`src/rtl/imem_prog_loader.sv`:
```
// imem_prog_loader: streams a byte image into the byte-wide instruction
// memory while holding fetch stalled. Once the image is in, it pads to a
// word boundary, redirects fetch to START_PC and releases the core.
// Optional feature: define LOADER_CHECKSUM_EN to treat the in_last byte as
// an 8-bit additive checksum over the data bytes instead of image data.
module imem_prog_loader #(
  parameter int          ADDR_W    = 16,
  parameter int          BASE_ADDR = 0,
  parameter logic [63:0] START_PC  = 64'h0
) (
  input  logic              clk,
  input  logic              rst,
  input  logic              in_valid,
  input  logic [7:0]        in_byte,
  input  logic              in_last,
  output logic              in_ready,
  output logic              mem_we,
  output logic [ADDR_W-1:0] mem_addr,
  output logic [7:0]        mem_wdata,
  output logic              core_stall,
  output logic              core_branch_en,
  output logic [63:0]       core_branch_pc,
  output logic              load_done,
  output logic [ADDR_W:0]   byte_count,
  output logic              err_overflow,
  output logic              err_checksum
);

  typedef enum logic [2:0] {S_LOAD, S_PAD, S_RELEASE, S_RUN, S_ERROR} state_t;
  state_t state;

  // Two spare bits so BASE_ADDR + byte_count can reach 2^ADDR_W without wrapping.
  localparam int AW = ADDR_W + 2;

  logic [AW-1:0]   wr_full;
  logic            wr_ovf;
  logic            accept;
  logic [ADDR_W:0] cnt_inc;

  assign wr_full  = AW'(BASE_ADDR) + AW'(byte_count);
  assign wr_ovf   = |wr_full[AW-1:ADDR_W];
  assign accept   = in_valid && in_ready;
  assign cnt_inc  = byte_count + 1'b1;

  // The redirect target never changes.
  assign core_branch_pc = START_PC;

`ifdef LOADER_CHECKSUM_EN
  logic [7:0] csum;
`else
  assign err_checksum = 1'b0;
`endif

  // Loader FSM; every output except branch_pc is a register updated here.
  // A PAD visit with an already aligned count writes nothing: it just gives
  // the final data write a cycle to land before the redirect is issued.
  always_ff @(posedge clk) begin
    if (rst) begin
      state          <= S_LOAD;
      in_ready       <= 1'b1;
      mem_we         <= 1'b0;
      mem_addr       <= ADDR_W'(BASE_ADDR);
      mem_wdata      <= 8'h00;
      core_stall     <= 1'b1;
      core_branch_en <= 1'b0;
      load_done      <= 1'b0;
      byte_count     <= '0;
      err_overflow   <= 1'b0;
`ifdef LOADER_CHECKSUM_EN
      err_checksum   <= 1'b0;
      csum           <= 8'h00;
`endif
    end else begin
      mem_we <= 1'b0;
      case (state)
        S_LOAD: begin
          if (accept) begin
`ifdef LOADER_CHECKSUM_EN
            if (in_last) begin
              in_ready <= 1'b0;
              if (csum != in_byte) begin
                err_checksum <= 1'b1;
                state        <= S_ERROR;
              end else begin
                state        <= S_PAD;
              end
            end else
`endif
            if (wr_ovf) begin
              err_overflow <= 1'b1;
              in_ready     <= 1'b0;
              state        <= S_ERROR;
            end else begin
              mem_we     <= 1'b1;
              mem_addr   <= wr_full[ADDR_W-1:0];
              mem_wdata  <= in_byte;
              byte_count <= cnt_inc;
`ifdef LOADER_CHECKSUM_EN
              csum       <= csum + in_byte;
`endif
              if (in_last) begin
                in_ready <= 1'b0;
                state    <= S_PAD;
              end
            end
          end
        end
        S_PAD: begin
          if (byte_count[1:0] == 2'b00) begin
            core_branch_en <= 1'b1;
            state          <= S_RELEASE;
          end else if (wr_ovf) begin
            err_overflow <= 1'b1;
            state        <= S_ERROR;
          end else begin
            mem_we     <= 1'b1;
            mem_addr   <= wr_full[ADDR_W-1:0];
            mem_wdata  <= 8'h00;
            byte_count <= cnt_inc;
          end
        end
        S_RELEASE: begin
          core_branch_en <= 1'b0;
          core_stall     <= 1'b0;
          load_done      <= 1'b1;
          state          <= S_RUN;
        end
        S_RUN:   state <= S_RUN;
        S_ERROR: state <= S_ERROR;
        default: begin
          in_ready <= 1'b0;
          state    <= S_ERROR;
        end
      endcase
    end
  end

endmodule
```
`config.mk`:
```
export PLATFORM = ihp-sg13g2
export DESIGN_NAME = imem_prog_loader
export DESIGN_NICKNAME = d
export VERILOG_FILES = /design/src/rtl/imem_prog_loader.sv
export SDC_FILE = /design/constraint.sdc
export NUM_CORES = 1
export LEC_CHECK = 0
export ABC_AREA = 1
export ABC_CLOCK_PERIOD_IN_PS = 1100
export BUFFER_PORTS_ARGS = -buffer_cell sg13g2_buf_4
export CAP_MARGIN = 10
export CORE_MARGIN = 22
export CORE_UTILIZATION = 44
export DETAILED_ROUTE_END_ITERATION = 8
export HOLD_SLACK_MARGIN = 0.1
export PLACE_DENSITY = 0.78
export SYNTH_ARGS = -nofsm -noshare
export SYNTH_HDL_FRONTEND = slang
export SYNTH_SLANG_ARGS = --single-unit
export TNS_END_PERCENT = 1
```
`constraint.sdc`:
```
create_clock -name clk -period 1.1 [get_ports clk]
set_input_delay 0.11 -clock clk [delete_from_list [all_inputs] [get_ports clk]]
set_output_delay 0.11 -clock clk [all_outputs]
set_load 0.01 [all_outputs]
```
`ihp-sg13g2_excerpts/config.mk`:
```
# From ihp-sg13g2/config.mk (excerpt)
# The design's config.mk overrides what is set with ?=.
export DONT_USE_CELLS += \
sg13g2_lgcp_1 \
sg13g2_sighold \
sg13g2_slgcp_1 \
sg13g2_dfrbp_2
export CORE_MARGIN ?= 17.5
export PLACE_DENSITY ?= 0.65
export MIN_ROUTING_LAYER    ?= Metal2
export MAX_ROUTING_LAYER    ?= Metal5
```
`ihp-sg13g2_excerpts/tech.lef`:
```
# From ihp-sg13g2/lef/sg13g2_tech.lef (excerpt)
LAYER Metal1
  TYPE ROUTING ;
  DIRECTION HORIZONTAL ;
  PITCH 0.42 ;
  WIDTH 0.16 ;
END Metal1
LAYER Metal2
  TYPE ROUTING ;
  DIRECTION VERTICAL ;
  PITCH 0.48 ;
  WIDTH 0.20 ;
END Metal2
LAYER Metal3
  TYPE ROUTING ;
  DIRECTION HORIZONTAL ;
  PITCH 0.42 ;
  WIDTH 0.20 ;
END Metal3
LAYER Metal4
  TYPE ROUTING ;
  DIRECTION VERTICAL ;
  PITCH 0.48 ;
  WIDTH 0.20 ;
END Metal4
LAYER Metal5
  TYPE ROUTING ;
  DIRECTION HORIZONTAL ;
  PITCH 0.42 ;
  WIDTH 0.20 ;
END Metal5
# From ihp-sg13g2/lef/sg13g2_stdcell.lef (excerpt)
SITE CoreSite
  CLASS CORE ;
  SIZE 0.48 BY 3.78 ;
END CoreSite
```
`ihp-sg13g2_excerpts/setRC.tcl`:
```
# From ihp-sg13g2/setRC.tcl (excerpt)
# Resistance in kohm and capacitance in pF, per um of wire. Final timing uses extracted values instead.
set_layer_rc -layer Metal2 -resistance 2.53519E-03 -capacitance 1.69121E-04
set_layer_rc -layer Metal3 -resistance 1.54329E-03 -capacitance 1.82832E-04
set_layer_rc -layer Metal4 -resistance 6.31424E-04 -capacitance 1.66454E-04
set_layer_rc -layer Metal5 -resistance 6.84051E-04 -capacitance 8.57431E-05
set_wire_rc -signal -resistance 2.07259E-03 -capacitance 1.73072E-04
set_wire_rc -clock -resistance 2.48603E-03 -capacitance 1.44812E-04
```
`ihp-sg13g2_excerpts/cells.lib`:
```
/* An excerpt, not the whole library; the values are those that the flow read. Cells: for some kinds
   of gate, the type with the most total area after synthesis of the first run. It also covers part
   of the worst setup path after synthesis of the first run. Delay tables are given for some arcs of
   that path, cut to the rows and columns near its slews and loads. Further tables are examples,
   with their first few index points only. Everything else is left out. */
/* ihp-sg13g2/lib/sg13g2_stdcell_typ_1p20V_25C.lib */
library (sg13g2_stdcell_typ_1p20V_25C) {
  delay_model : table_lookup;
  capacitive_load_unit (1,pf);
  leakage_power_unit : "1pW";
  time_unit : "1ns";
  voltage_unit : "1V";
  nom_temperature : 25;
  nom_voltage : 1.2;
  operating_conditions (sg13g2_stdcell_typ_1p20V_25C) {
    process : 1;
    temperature : 25;
    voltage : 1.2;
  }
  lu_table_template (TIMING_DELAY_7x7ds1) {
    variable_1 : input_net_transition;
    variable_2 : total_output_net_capacitance;
  }
  power_lut_template (passive_POWER_7x1ds1) {
    variable_1 : input_transition_time;
  }
  cell (sg13g2_a21oi_1) {
    area : 9.072;
    cell_leakage_power : 114.477;
    pin (Y) {
      direction : "output";
      function : "!((A1*A2)+B1)";
    }
    pin (A1) {
      direction : "input";
      capacitance : 0.00301392;
      rise_capacitance : 0.00298592;
      fall_capacitance : 0.00304192;
    }
    pin (A2) {
      direction : "input";
      capacitance : 0.00304949;
      rise_capacitance : 0.00309582;
      fall_capacitance : 0.00300316;
    }
    pin (B1) {
      direction : "input";
      capacitance : 0.00287829;
      rise_capacitance : 0.0029488;
      fall_capacitance : 0.00280779;
    }
  }
  cell (sg13g2_and2_1) {
    area : 9.072;
    pin (X) {
      direction : "output";
      function : "(A*B)";
      timing () {
        related_pin : "A";
        timing_sense : positive_unate;
        timing_type : combinational;
        cell_fall (TIMING_DELAY_7x7ds1) {
          index_1 ("0.0186, 0.0966, 0.174");
          index_2 ("0.001, 0.0234");
          values ( \
            "0.0563805, 0.112298", \
            "0.0899375, 0.147249", \
            "0.110853, 0.169767" \
          );
        }
      }
    }
    pin (A) {
      direction : "input";
      capacitance : 0.00254256;
      rise_capacitance : 0.00254437;
      fall_capacitance : 0.00254074;
    }
    pin (B) {
      direction : "input";
      capacitance : 0.00253612;
      rise_capacitance : 0.0025895;
      fall_capacitance : 0.00248274;
    }
  }
  cell (sg13g2_buf_1) {
    area : 7.2576;
    cell_leakage_power : 110.317;
    pin (X) {
      direction : "output";
      function : "A";
    }
    pin (A) {
      direction : "input";
      capacitance : 0.00226339;
      rise_capacitance : 0.00229273;
      fall_capacitance : 0.00223405;
    }
  }
  cell (sg13g2_dfrbpq_1) {
    area : 48.9888;
    cell_leakage_power : 510.516;
    pin (Q) {
      direction : "output";
      function : "IQ";
      timing () {
        related_pin : "CLK";
        timing_sense : non_unate;
        timing_type : rising_edge;
        cell_rise (TIMING_DELAY_7x7ds1) {
          index_1 ("0.0186, 0.0966");
          index_2 ("0.0234, 0.039");
          values ( \
            "0.221556, 0.264872", \
            "0.259702, 0.303134" \
          );
        }
      }
    }
    pin (CLK) {
      direction : "input";
      capacitance : 0.00276968;
      rise_capacitance : 0.00296935;
      fall_capacitance : 0.00253673;
      internal_power () {
        rise_power (passive_POWER_7x1ds1) {
          index_1 ("0.0186, 0.0966, 0.174");
          values ( \
            "0.0110468, 0.0106605, 0.0106869" \
          );
        }
      }
    }
    pin (D) {
      direction : "input";
      capacitance : 0.00141962;
      rise_capacitance : 0.00140953;
      fall_capacitance : 0.00142972;
    }
    pin (RESET_B) {
      direction : "input";
      capacitance : 0.00508666;
      rise_capacitance : 0.00509659;
      fall_capacitance : 0.00507838;
    }
    ff (IQ,IQN) {
      clear : "RESET_B'";
      clocked_on : "CLK";
      next_state : "D";
    }
  }
  cell (sg13g2_nand2_1) {
    area : 7.2576;
    cell_leakage_power : 81.2456;
    pin (Y) {
      direction : "output";
      function : "!(A*B)";
    }
    pin (A) {
      direction : "input";
      capacitance : 0.00288593;
      rise_capacitance : 0.00292764;
      fall_capacitance : 0.00284422;
    }
    pin (B) {
      direction : "input";
      capacitance : 0.00297812;
      rise_capacitance : 0.00309603;
      fall_capacitance : 0.0028602;
    }
  }
  cell (sg13g2_nand3_1) {
    area : 9.072;
    pin (Y) {
      direction : "output";
      function : "!(A*B*C)";
      timing () {
        related_pin : "A";
        timing_sense : negative_unate;
        timing_type : combinational;
        cell_fall (TIMING_DELAY_7x7ds1) {
          index_1 ("0.0186, 0.0966");
          index_2 ("0.001, 0.0234");
          values ( \
            "0.0439296, 0.180243", \
            "0.0694206, 0.217081" \
          );
        }
      }
    }
    pin (A) {
      direction : "input";
      capacitance : 0.00287977;
      rise_capacitance : 0.00291574;
      fall_capacitance : 0.0028438;
    }
    pin (B) {
      direction : "input";
      capacitance : 0.00300949;
      rise_capacitance : 0.00311491;
      fall_capacitance : 0.00290407;
    }
    pin (C) {
      direction : "input";
      capacitance : 0.00297917;
      rise_capacitance : 0.00310025;
      fall_capacitance : 0.00285809;
    }
  }
  cell (sg13g2_nor2_1) {
    area : 7.2576;
    pin (Y) {
      direction : "output";
      function : "!(A+B)";
      timing () {
        related_pin : "A";
        timing_sense : negative_unate;
        timing_type : combinational;
        cell_rise (TIMING_DELAY_7x7ds1) {
          index_1 ("0.0186, 0.0966, 0.174");
          index_2 ("0.001, 0.0234");
          values ( \
            "0.0419479, 0.172917", \
            "0.0656106, 0.20404", \
            "0.078468, 0.231196" \
          );
        }
      }
    }
    pin (A) {
      direction : "input";
      capacitance : 0.00304068;
      rise_capacitance : 0.00301218;
      fall_capacitance : 0.00306918;
    }
    pin (B) {
      direction : "input";
      capacitance : 0.00291906;
      rise_capacitance : 0.00299277;
      fall_capacitance : 0.00284534;
    }
  }
}
```
== Word-level counts from Yosys, hierarchy flattened ==
Index checks and enable logic that the tools add are counted.

* Add/sub/neg operators: 1
* Equality and inequality tests: 11
* Muxes and demuxes: 33
* Bitwise logic cells: 1
* Reductions and logical operators: 12

{| class="wikitable"
|+ Operators by type and width
! cell !! count
|-
| $mux 17 || 3
|-
| $mux 16 || 3
|-
| $pmux 17 s2 || 1
|-
| $mux 8 || 4
|-
| $pmux 16 s2 || 1
|-
| $add 17x1->17 const B || 1
|-
| $pmux 8 s2 || 1
|-
| $mux 3 || 5
|-
| $mux 1 || 10
|-
| $ne 2x2->1 const B || 5
|-
| $pmux 3 s3 || 1
|-
| $reduce_and 3->1 || 3
|-
| $pmux 1 s2 || 4
|-
| $eq 3x2->1 const B || 2
|-
| $ne 3x3->1 const B || 2
|-
| $reduce_and 5->1 || 1
|-
| $reduce_bool 2->1 || 2
|-
| $reduce_or 4->1 || 1
|-
| $eq 3x1->1 const B || 1
|-
| $eq 3x3->1 const B || 1
|-
| $logic_not 3->1 || 1
|-
| $logic_not 2->1 || 1
|-
| $reduce_and 2->1 || 1
|-
| $reduce_or 2->1 || 1
|-
| 2 further kinds || 2
|}

* Bits in registers: 50
* Bits of input ports: 12
* Output and inout port bits: 112
* Logic and storage cells: 68

== Logic depth before layout (Yosys ltp) ==
Gate-level depths: netlist of the first run.

* Depth after elaboration: 4
* Gate-level depth with buffers: 10
* Depth with buffers taken out: 10

== Least setup slack after synthesis of the first run ==
No wires, ideal clock.

* Kind: register to register
* Start point: reg byte_count[1]
* End point: reg byte_count[14]
* Arrival: 0.919 ns
* Slack: 0.052 ns
* Stages on the path, launching flop included: 8
* Path buffers: 0
* Period minus slack after synthesis: 1.048 ns
* Cell sequence: dfrbpq_1 nand2_2 nor3_2 nand3_1 nor2_1 nand3_1 and2_1 nor3_1

* Longest elaborated chain between the ends: 4

{| class="wikitable"
|+ RTL lines
! what !! line !! source
|-
| start: declaration || 24 || <nowiki>output logic [ADDR_W:0] byte_count,</nowiki>
|-
| start signal: assignment || 97 || <nowiki>byte_count <= cnt_inc;</nowiki>
|-
| start signal: assignment || 119 || <nowiki>byte_count <= cnt_inc;</nowiki>
|-
| $add 17x1->17 || 43 || <nowiki>assign cnt_inc = byte_count + 1'b1;</nowiki>
|-
| $mux 17 || 89, 112 ||
|-
| $mux 17 (on tied branches) || 109, 77 ||
|-
| $pmux 17 s2 || 75 || <nowiki>case (state)</nowiki>
|}

Several ways; a longest one is shown, not always the timed one. The select of a mux whose other input is x is not followed.
A chain may end at the register's enable or synchronous reset.

== Worst setup path in the final report of the first run ==
* Start point: reg state[1]
* End point: reg byte_count[8]

* Longest elaborated chain between the ends: 3

{| class="wikitable"
|+ RTL lines
! what !! line !! source
|-
| start: declaration || 30 || <nowiki>state_t state;</nowiki>
|-
| start signal: assignment || 59 || <nowiki>state <= S_LOAD;</nowiki>
|-
| start signal: assignment || 92 || <nowiki>state <= S_ERROR;</nowiki>
|-
| start signal: assignment || 103 || <nowiki>state <= S_PAD;</nowiki>
|-
| $eq 3x1->1 / $logic_not 3->1 (equally long branches) || 75 ||
|-
| $ne 2x2->1 (no line) / $reduce_bool 2->1 (equally long branches) || - ||
|-
| $reduce_and 3->1 (no line) || - ||
|}

Several ways; a longest one is shown, not always the timed one.

== Cells and area after synthesis of the first run, for the excerpt's cell types ==
{| class="wikitable"
|+ Instances and area
! cell type !! count !! area (um^2)
|-
| dfrbpq_1 || 50 || 2449.4
|-
| buf_1 || 72 || 522.5
|-
| a21oi_1 || 26 || 235.9
|-
| nand2_1 || 32 || 232.2
|-
| nor2_1 || 29 || 210.5
|-
| nand3_1 || 15 || 136.1
|-
| and2_1 || 1 || 9.1
|-
| types not in the excerpt (19) || 93 || 789.2
|-
| all cells || 318 || 4585.0
|}

== Cell delays on the worst setup path before layout of the first run ==
No wires, ideal clock.

* Kind: register to register
* Clock arrival at the launching flip-flop: 0.0000 ns

{| class="wikitable"
|+ Arc by arc
! cell type !! arc !! transitions !! input transition (ns) !! load capacitance (pF) !! cell delay (ns)
|-
| dfrbpq_1 || CLK->Q || rise->rise || 0.0000 || 0.0249 || 0.2166
|-
| nand2_2 || B->Y || rise->fall || 0.1090 || 0.0113 || 0.0856
|-
| nor3_2 || C->Y || fall->rise || 0.0603 || 0.0058 || 0.0810
|-
| nand3_1 || A->Y || rise->fall || 0.0791 || 0.0088 || 0.1144
|-
| nor2_1 || A->Y || fall->rise || 0.1037 || 0.0091 || 0.1175
|-
| nand3_1 || B->Y || rise->fall || 0.0996 || 0.0108 || 0.1434
|-
| and2_1 || A->X || fall->fall || 0.1179 || 0.0028 || 0.1004
|-
| nor3_1 || C->Y || fall->rise || 0.0234 || 0.0014 || 0.0602
|}

* Arrival: 0.9189 ns
* Required time: 0.9705 ns
* Slack: 0.0516 ns

==> metrics.txt, run 1 <==
status=finished, violations left; failing checks=negative setup slack; clock tree root driver cell=buf_4; transition time of the tightest slew-check pin=0.2278 ns; Yosys cell types=26; final setup violation count=14; Core Box Area=10000 um2; max cap viols=0; logic gate share of total power=0.307; Metal4 Wirelength=327 um; min Tclk post-route=1.308 ns; worst rel slew slack=0.9091; CP top delay family=simple AND/OR/NAND/NOR gates; multi-input logic area=1430 um2; input/output buffers=a little under 60; power density over cell area=864.0 nW/um2; dpl hpwl=just under 9000 um; Avg Inst Size Synth=14.42 um2; Worst Setup Start Kind=flip-flop; r2r startpoint=state[1]$_SDFFE_PP0P_; DRT Pass-1 Iters=4; DRT antenna net count=0; fin nets=492; total number of vias=2209; VDD IR max=5.848 mV; Clock power frac=0.127; global placement routability congestion=0.5461; drc violations=0; Post-Syn Area=4585 um2; CP startpoint=state[1]$_SDFFE_PP0P_; wire length on Metal3=between 4000 and 5000 um; initial antenna violation count=0; WL per Instance=22.21 um; Leakage=257.4 nW; Final Cycle Share=1.189; CP Class=flip-flop to flip-flop; ANT cells=0; slowest CP cell=dfrbpq_2; vias in the first global route=around 2300; num ports=~120; CTS tree=done; cell repeated most along the worst path=inv_2; number of fill cells=528; max-fanout violation count=0; Switch Pwr=roughly 0.0015 W; CP Cell Sequence=inv_2, nand2_2, a21oi_2, nand3_1, buf_2, nor3_2, inv_2, buf_1, nor2_2, nor2_1, nor3_1; largest net degree at the start of global routing=9; post-route setup slack=-0.2080 ns; Metal2 WL=6231 um; gr usage total=0.06717; Finished Cell Area=6428 um2; register bit total from synthesis=50; die height=146.1 um; clock buffer depth=2; RSZ-0062 raised after global routing=true; Area Overhead vs Synth=40.21%; Net Sw Frac=0.2627; Worst Path Buf+Inv=4; Max Clk Rate=764.5 MHz; register area=2457 um2; Layout Skew=0.005388 ns; slowest stage delay, CP=0.20 ns; share of cells above drive strength 1=0.2087; global-route wire length before repair=15600 um; Seq/Total Area, Yosys=0.5342; Max Slew Vio Count=0; Main synth FF type=dfrbpq_1; Synth warnings=1; final hold vios=0; Hold Path Origin=in_last; Tap Cells=0; CP Data Arrival Time=1.40 ns; Initial Utilization=0.4585; htree depth=3; clk slew on worst S/H paths=around 0.05 ns; Worst-Skew Late Latency=0.23 ns; Critical Path Sink Type=flip-flop; Row Count=26; crit-path max FO=5; setup TNS=-0.8943 ns; clock sinks=50; WL final=10750 um; drt initial violations=78; share of power burned in registers=0.566; CTS Buf Count=9; Die X=146.1 um; pre-CTS setup slack=-0.04846 ns; total gr overflow=0; P_int=0.004095 W; Via density=4.564; die area=21340 um2; required time worst endpoint=around 1.2 ns; post-placement cell area=5980 um2; post-synthesis cell count=approximately 320; HP Class=input pin to flip-flop
worst register-to-register path: stages, from the launching register on:
cell and delay (ns):
dfrbpq_2 0.20, inv_2 0.03, nand2_2 0.06, a21oi_2 0.07, nand3_1 0.15, buf_2 0.12
nor3_2 0.18, inv_2 0.07, buf_1 0.09, nor2_2 0.08, nor2_1 0.06, nor3_1 0.08
worst paths after layout:
path,end,slack [ns],cells past startpoint
setup / recovery,byte_count[8]$_SDFFE_PP0P_,-0.21,11
setup reg to reg,byte_count[8]$_SDFFE_PP0P_,-0.21,11
hold / removal,in_ready$_SDFFE_PP1P_,0.21,4
hold reg to reg,err_overflow$_SDFFE_PP0P_,0.29,2
logic make-up (layout without fill, tap and decap cells):
family | after synthesis | in the layout | share of synthesized area
flip-flops | 50 | 50 | 0.5342
buffers and inverters | 107 | 160 | 0.1611
AND/OR/NAND/NOR | 105 | 105 | 0.1923
other | 2 | 115 | 0.003166
AO/OA/AOI/OAI | 54 | 54 | 0.1092
placed cells by master, fill, tap and decap left out, types with 2 or more instances in the layout:
master	n
inv_2	3
nand2_1	31
nand3_1	15
dfrbpq_2	4
buf_2	3
a21oi_1	26
tielo	65
nor3_2	5
nand2_2	4
buf_4	69
buf_1	40
nor2b_1	2
o21ai_1	25
nor3_1	9
nor2_2	8
tiehi	50
dfrbpq_1	46
nor2_1	26
inv_1	34
dlygate4sd3_1	9
per-stage QoR:
| step | std cells | util | total power, W | hold slack (ns) |
|---|---|---|---|---|
| finish | 484 | 0.6428 | 0.005554 | 0.2095 |
| global route | 484 | 0.6428 | 0.005854 | 0.2236 |
| CTS | 475 | 0.6314 | 0.005514 | 0.1998 |
| detailed placement | 451 | 0.5980 | 0.004759 | 0.2789 |
| global placement | 451 | 0.5980 | 0.004711 | 0.2732 |
| floorplan | 431 | - | 0.003954 | 0.2269 |
sequential cells by signal, indices dropped and copies added (netlist names):
register,count
byte_count,17
state,3
core_branch_en,1
core_stall,1
mem_we,1
load_done,1
mem_wdata,8
mem_addr,16
in_ready,1
err_overflow,1
metal layers:
| metal | vias to the layer above | global-route usage | part of all wire |
|---|---|---|---|
| Metal1 | 1211 | - | - |
| Metal2 | 937 | 0.1806 | 0.58 |
| Metal3 | 61 | 0.09756 | 0.39 |
| Metal4 | 0 | 0.0008651 | 0.030 |
| Metal5 | - | 0 | 0 |
what timing repair did:
action                                  in CTS  in global routing
resized for setup                            8                 10
setup buffers                                0                  9
endpoints found under the hold margin       13                  0
pin swaps                                    1                  4
endpoints found under the setup margin      17                 36
hold buffers                                 9                  0
synth_stat cells, types with 2 or more instances:
| master | instances | share of area |
|---|---|---|
| buf_2 | 2 | 0.0040 |
| buf_1 | 72 | 0.11 |
| inv_1 | 29 | 0.034 |
| inv_2 | 2 | 0.0032 |
| dfrbpq_1 | 50 | 0.53 |
| nand2_1 | 32 | 0.051 |
| o21ai_1 | 25 | 0.049 |
| nor2_2 | 5 | 0.012 |
| nor3_1 | 12 | 0.024 |
| a21oi_1 | 26 | 0.051 |
| nor3_2 | 2 | 0.0071 |
| nor2_1 | 29 | 0.046 |
| nand3_1 | 15 | 0.030 |
| nor2b_1 | 2 | 0.0040 |
| nand2_2 | 3 | 0.0071 |
| nor4_1 | 2 | 0.0047 |
power groups by stage:
stage          registers [W]  clock network (W)  logic [W]
6_report             0.00314           0.000707    0.00170
5_1_grt              0.00316           0.000799    0.00189
4_1_cts              0.00314           0.000734    0.00164
3_5_place_dp         0.00317                  0    0.00159
3_3_place_gp         0.00316                  0    0.00155
2_1_floorplan        0.00322                  0   0.000732
final cells by class:
cell class	instances	area share
clock buffer	9	0.02032
sequential	50	0.3822
clock inverter	6	0.005080
tie	115	0.1298
timing repair buffer	113	0.2114
multi-input combinational	159	0.2224
inverter	32	0.02879
Note: power is estimated with default switching activity, not from simulation.
==> run 2: changes to the inputs <==
Settings changed: ABC_CLOCK_PERIOD_IN_PS 1100 to 1450, CORE_UTILIZATION 44 to 48, PLACE_DENSITY 0.78 to 0.81.
Clock period 1.1 ns to 1.45 ns, I/O delays scaled along.
==> run 2 against run 1 <==
  * The run now ends clean
  * Critical path depth decreased by 3
  * Combinational power shrank 32%
  * Final cell count decreased by 5.8%
  * Worst hold slack better by 0.023 ns
  * Sequential share of layout area grew 1.7 points
  * Design area shrank 4.5%
  * Total power shrank 26%
  * Largest power group unchanged
==> metrics.txt, run 2 (synthesis results as in run 1) <==
status=finished, final reports clean (was finished, violations left); Worst Setup Start Kind=flip-flop (unchanged); total gr overflow=0 (unchanged); die height=141.7 um (was 146.1 um); max-fanout violation count=0 (unchanged); transition time of the tightest slew-check pin=0.2556 ns (was 0.2278 ns); Critical Path Sink Type=flip-flop (unchanged); Clock power frac=0.133 (was 0.127); fin nets=464 (was 492); DRT antenna net count=0 (unchanged); CP Data Arrival Time=1.39 ns (was 1.40 ns); final hold vios=0 (unchanged); CTS Buf Count=9 (unchanged); power density over cell area=666.7 nW/um2 (was 864.0 nW/um2); CTS tree=done (unchanged); final setup violation count=0 (was 14); min Tclk post-route=1.281 ns (was 1.308 ns); Max Clk Rate=780.4 MHz (was 764.5 MHz); Tap Cells=0 (unchanged); global-route wire length before repair=15520 um (was 15600 um); max cap viols=0 (unchanged); share of cells above drive strength 1=0.1842 (was 0.2087); placed cells=430 (was 451); drc violations=0 (unchanged); total power draw=0.004095 W (was 0.005554 W); clk slew on worst S/H paths=0.05 ns (about the same); WL final=10550 um (was 10750 um); RSZ-0062 raised after global routing=false (was true); largest net degree at the start of global routing=9 (unchanged); Worst-Skew Late Latency=0.23 ns (about the same); Max Slew Vio Count=0 (unchanged); Net Sw Frac=0.2654 (was 0.2627); drt initial violations=82 (was 78); clock sinks=50 (unchanged); clock buffer depth=2 (unchanged); Via density=4.526 (was 4.564); WL per Instance=23.14 um (was 22.21 um); share of power burned in registers=0.586 (was 0.566); Area Overhead vs Synth=33.95% (was 40.21%); Top Registers=byte_count: 17 flops, mem_addr: 16 flops, mem_wdata: 8 flops (unchanged); num ports=124 (unchanged); gr usage total=0.07162 (was 0.06717); vias in the first global route=2215 (was 2288); Final Cycle Share=0.8837 (was 1.189); ANT cells=0 (unchanged); logic gate share of total power=0.281 (was 0.307); die area=20090 um2 (was 21340 um2); htree depth=3 (unchanged); clock tree root driver cell=buf_4 (unchanged); commonest non-fill, non-tap cell in the layout=buf_4 (unchanged); setup TNS=0 ns (was -0.8943 ns); number of fill cells=488 (was 528); max reg flops=17 (unchanged); Die X=141.7 um (was 146.1 um); required time worst endpoint=1.55 ns (was 1.20 ns); HP Class=input pin to flip-flop (unchanged); Core Box Area=9208 um2 (was 10000 um2); dpl hpwl=8810 um (was 8825 um); crit-path max FO=8 (was 5); Biggest register=byte_count (unchanged); Layout Skew=0.005591 ns (was 0.005388 ns); initial antenna violation count=0 (unchanged); Leakage=222.6 nW (was 257.4 nW); DRT Pass-1 Iters=4 (unchanged); global placement routability congestion=0.5267 (was 0.5461); P_int=0.003008 W (was 0.004095 W); Switch Pwr=0.001087 W (was 0.001459 W); VDD IR max=11.21 mV (was 5.848 mV); Row Count=25 (was 26); Initial Utilization=0.4979 (was 0.4585); most frequent cells in the layout=buf_4, tielo, dfrbpq_1, tiehi, inv_1 (was buf_4, tielo, tiehi, dfrbpq_1, buf_1); final non-filler cell total=456 (was 484); CP Class=flip-flop to flip-flop (unchanged); input/output buffers=58 (unchanged); worst rel slew slack=0.8980 (was 0.9091); total number of vias=2064 (was 2209)
[run 2: cell types whose count changed in the layout (fill, tap and decap cells not counted), sizes merged]
cell / previous run / this run
buf: 113 / 85
[run 2: worst paths after layout]
kind	startpoint	endpoint	slack, ns	depth (start not counted)
worst max-delay path	byte_count[1]$_SDFFE_PP0P_	mem_addr[10]$_SDFFE_PP0P_	0.17	8
worst min-delay path	in_last	in_ready$_SDFFE_PP1P_	0.23	4
worst max register to register	byte_count[1]$_SDFFE_PP0P_	mem_addr[10]$_SDFFE_PP0P_	0.17	8
worst min register to register	err_overflow$_SDFFE_PP0P_	err_overflow$_SDFFE_PP0P_	0.29	2
[run 2: cell type report]
class,instances,area (um2),area share
Tie cell,115,834.6,0.1359
Multi-Input combinational cell,159,1383,0.2251
Clock buffer,9,130.6,0.02127
Sequential cell,50,2449,0.3988
Clock inverter,6,32.66,0.005318
Timing Repair Buffer,85,1129,0.1838
Inverter,32,183.3,0.02984
[run 2: power by group through the flow]
stage / sequential (W) / clock, W / combinational [W]
2_1_floorplan: 0.00244 / 0 / 0.000556
3_3_place_gp: 0.00242 / 0 / 0.00107
3_5_place_dp: 0.00243 / 0 / 0.00110
4_1_cts: 0.00240 / 0.000568 / 0.00112
5_1_grt: 0.00242 / 0.000614 / 0.00128
6_report: 0.00240 / 0.000545 / 0.00115
[run 2: worst max-delay path, cell delays in order, from the launching register on]
cell	delay, ns
dfrbpq_1	0.24
nor2_1	0.10
a21oi_2	0.08
nand2_1	0.08
nor2_2	0.15
buf_2	0.16
buf_1	0.18
o21ai_1	0.11
a21oi_1	0.07
[run 2: timing repair]
action,CTS,global route
endpoints found under the hold margin,12,0
setup buffers,0,2
hold buffers,9,0
resized for setup,0,0
endpoints found under the setup margin,0,10
[run 2: metrics by stage]
step                hold WS, ns  worst slack, ns  area, um2    util
floorplan                0.2619           0.4016       5405       -
global placement         0.2719           0.1362       5810  0.6309
global route             0.2151          0.04637       6142  0.6670
detailed placement       0.2829          0.08284       5810  0.6309
finish                   0.2321           0.1686       6142  0.6670
CTS                      0.2067          0.06193       6120  0.6646
[run 2: routing by layer]
layer,GRT usage,up-vias,wire [um],share of wire
Metal5,0,-,0,0
Metal4,0.001883,0,189,0.018
Metal3,0.09932,30,4076,0.39
Metal2,0.1982,877,6286,0.60
Metal1,-,1157,-,-
==> run 3: changes to the inputs <==
Settings changed: ABC_AREA 1 to not set, PLACE_DENSITY 0.81 to 0.79, SKIP_LAST_GASP set to 1.
==> run 3 against run 2 <==
  * First-iteration DRC count up 76%
  * Critical endpoint is now byte_count[8]$_SDFFE_PP0P_
  * Sequential share of layout area down 1.6 points
  * Critical path depth down 2
  * Worst setup slack worse by 0.081 ns
  * Flip-flop and latch count unchanged
  * Largest cell class unchanged
  * Total power down 29%
==> metrics.txt, run 3 <==
status=finished, final reports clean (unchanged); setup TNS=0 ns (unchanged); Tap Cells=0 (unchanged); Main synth FF type=dfrbpq_1 (unchanged); WL final=10420 um (was 10550 um); pre-CTS setup slack=0.1542 ns (was 0.08284 ns); min Tclk post-route=1.362 ns (was 1.281 ns); gr usage total=0.06717 (was 0.07162); total gr overflow=0 (unchanged); P_int=0.002338 W (was 0.003008 W); Leakage=249.8 nW (was 222.6 nW); Avg Inst Size Synth=15.33 um2 (was 14.42 um2); area leader, netlist=dfrbpq_1 (unchanged); required time worst endpoint=1.57 ns (was 1.55 ns); Worst Setup Start Kind=flip-flop (unchanged); Row Count=26 (was 25); worst rel slew slack=0.8943 (was 0.8980); total power draw=0.002919 W (was 0.004095 W); CTS Buf Count=9 (unchanged); RSZ-0062 raised after global routing=false (unchanged); initial antenna violation count=0 (unchanged); input/output buffers=58 (unchanged); Area Overhead vs Synth=27.76% (was 33.95%); post_cts resized=0 (unchanged); Via density=4.861 (was 4.526); slowest stage delay, CP=0.23 ns (was 0.24 ns); CP Data Arrival Time=1.48 ns (was 1.39 ns); most frequent cells in the layout=buf_4, tielo, dfrbpq_1, tiehi, nand2_1 (was buf_4, tielo, dfrbpq_1, tiehi, inv_1); r2r startpoint=state[0]$_SDFFE_PP0P_ (was byte_count[1]$_SDFFE_PP0P_); largest net degree at the start of global routing=9 (unchanged); max cap viols=0 (unchanged); slowest CP cell=nor4_1 (was dfrbpq_1); top post-synthesis cells by area=dfrbpq_1, buf_1, a21oi_1 (unchanged); Worst-Skew Late Latency=0.23 ns (about the same); vias in the first global route=2277 (was 2215); CP startpoint=state[0]$_SDFFE_PP0P_ (was byte_count[1]$_SDFFE_PP0P_); Die X=146.2 um (was 141.7 um); Synth warnings=1 (unchanged); Top Registers=byte_count: 17 flops, mem_addr: 16 flops, mem_wdata: 8 flops (unchanged); CTS tree=done (unchanged); clk slew on worst S/H paths=0.05 ns (about the same); HP Class=input pin to flip-flop (unchanged); post-route setup slack=0.08803 ns (was 0.1686 ns); DRT antenna net count=0 (unchanged); num ports=124 (unchanged); dpl hpwl=8546 um (was 8810 um); clock sinks=50 (unchanged); Initial Utilization=0.5013 (was 0.4979); Layout Skew=0.005689 ns (was 0.005591 ns); share of cells above drive strength 1=0.1623 (was 0.1842); ANT cells=0 (unchanged); Synth top area share=0.4886 (was 0.5342); CP Class=flip-flop to flip-flop (unchanged); die height=146.2 um (was 141.7 um); Core Box Area=10000 um2 (was 9208 um2); worst hold slack=0.2488 ns (was 0.2321 ns); CP Cell Sequence=buf_1, o21ai_1, and2_2, buf_1, nor4_1, mux2_1 (was nor2_1, a21oi_2, nand2_1, nor2_2, buf_2, buf_1, o21ai_1, a21oi_1); fin nets=470 (was 464); global-route wire length before repair=15700 um (was 15520 um); register bit total from synthesis=50 (unchanged); htree depth=3 (unchanged); clock buffer depth=2 (unchanged); logic gate share of total power=0.140 (was 0.281); Hold Path Origin=in_valid (was in_last); drt initial violations=144 (was 82); max-fanout violation count=0 (unchanged); Switch Pwr=0.0005806 W (was 0.001087 W); commonest non-fill, non-tap cell in the layout=buf_4 (unchanged); transition time of the tightest slew-check pin=0.2652 ns (was 0.2556 ns); total number of vias=2246 (was 2064); final setup violation count=0 (unchanged); drc violations=0 (unchanged); die area=21370 um2 (was 20090 um2); crit-path max FO=8 (unchanged); final hold vios=0 (unchanged); power density over cell area=455.7 nW/um2 (was 666.7 nW/um2); Critical Path Sink Type=flip-flop (unchanged); Clock power frac=0.186 (was 0.133); post-synthesis cell count=327 (was 318); count leader, synth=buf_1 (unchanged); Yosys cell types=31 (was 26); Seq/Total Area, Yosys=0.4886 (was 0.5342); Synth top cells by count=buf_1, dfrbpq_1, nand2_1 (unchanged); cell repeated most along the worst path=buf_1; Post-Syn Area=5013 um2 (was 4585 um2); Final Cycle Share=0.9393 (was 0.8837); DRT Pass-1 Iters=4 (unchanged); Max Slew Vio Count=0 (unchanged); WL per Instance=22.54 um (was 23.14 um); global placement routability congestion=0.5922 (was 0.5267); max reg flops=17 (unchanged); Net Sw Frac=0.1989 (was 0.2654); Biggest register=byte_count (unchanged); Max Clk Rate=734.2 MHz (was 780.4 MHz); clock tree root driver cell=buf_4 (unchanged); VDD IR max=6.930 mV (was 11.21 mV); share of power burned in registers=0.674 (was 0.586)
run 3: cell types whose count changed after synthesis, sizes merged, moves of 10 or more:
cell	previous run	this run
nor2b	2	12
mux2	0	12
a21oi	27	38
nand2	35	46
o21ai	25	7
nor2	34	21
inv	32	8
run 3: logic make-up (layout without fill, tap and decap cells):
logic type / count (synthesis) / in the layout / synth area share
mux: 12 / 12 / 0.04343
simple gates: 122 / 122 / 0.2125
compound gates: 48 / 48 / 0.09012
xor+xnor: 1 / 1 / 0.002895
buf+inv: 92 / 114 / 0.1596
flops: 50 / 50 / 0.4886
other cells: 2 / 115 / 0.002895
run 3: cell type report:
| cell class | instances | area (um2) |
|---|---|---|
| inverters | 8 | 43.55 |
| fillers | 557 | 3596 |
| repair buffers | 91 | 1165 |
| tie cells | 115 | 834.6 |
| flip-flops and latches | 50 | 2449 |
| clock inverters | 6 | 32.66 |
| multi-input cells | 183 | 1749 |
| clock buffers | 9 | 130.6 |
run 3: critical path: cells and delay by family (launching register included):
kind,cells,cell delay (ns)
AND/OR/NAND/NOR,2,0.40
buffers and inverters,2,0.30
flip-flops,1,0.19
AO/OA/AOI/OAI,1,0.16
multiplexers,1,0.20
run 3: repair_timing:
| item | CTS | global route |
|---|---|---|
| setup buffers | 0 | 0 |
| hold buffers | 9 | 0 |
| hold endpoints to repair | 10 | 0 |
run 3: layer usage:
metal	wire length, um	GRT usage
Metal2	5340	0.1702
Metal3	4752	0.1061
Metal4	275	0
Metal5	46	0
run 3: metrics by stage:
| step | instance area, um2 | instances | utilization |
|---|---|---|---|
| 3_5_place_dp | 6095 | 438 | 0.6094 |
| 6_report | 6405 | 462 | 0.6404 |
| 4_1_cts | 6405 | 462 | 0.6404 |
| 2_1_floorplan | 5833 | 440 | - |
| 5_1_grt | 6405 | 462 | 0.6404 |
| 3_3_place_gp | 6095 | 438 | 0.6094 |
run 3: final timing paths:
path	depth (start not counted)	to	slack (ns)
worst min-delay path	5	state[2]$_SDFFE_PP0P_	0.25
worst max register to register	6	byte_count[8]$_SDFFE_PP0P_	0.09
worst min register to register	2	err_overflow$_SDFFE_PP0P_	0.29
worst max-delay path	6	byte_count[8]$_SDFFE_PP0P_	0.09
run 3: power groups by stage:
stage / clock [W] / combinational, W / sequential [W]
global placement: 0 / 0.000376 / 0.00199
CTS: 0.000562 / 0.000399 / 0.00197
global route: 0.000611 / 0.000454 / 0.00197
floorplan: 0 / 0.000334 / 0.00200
detailed placement: 0 / 0.000382 / 0.00199
finish: 0.000543 / 0.000408 / 0.00197
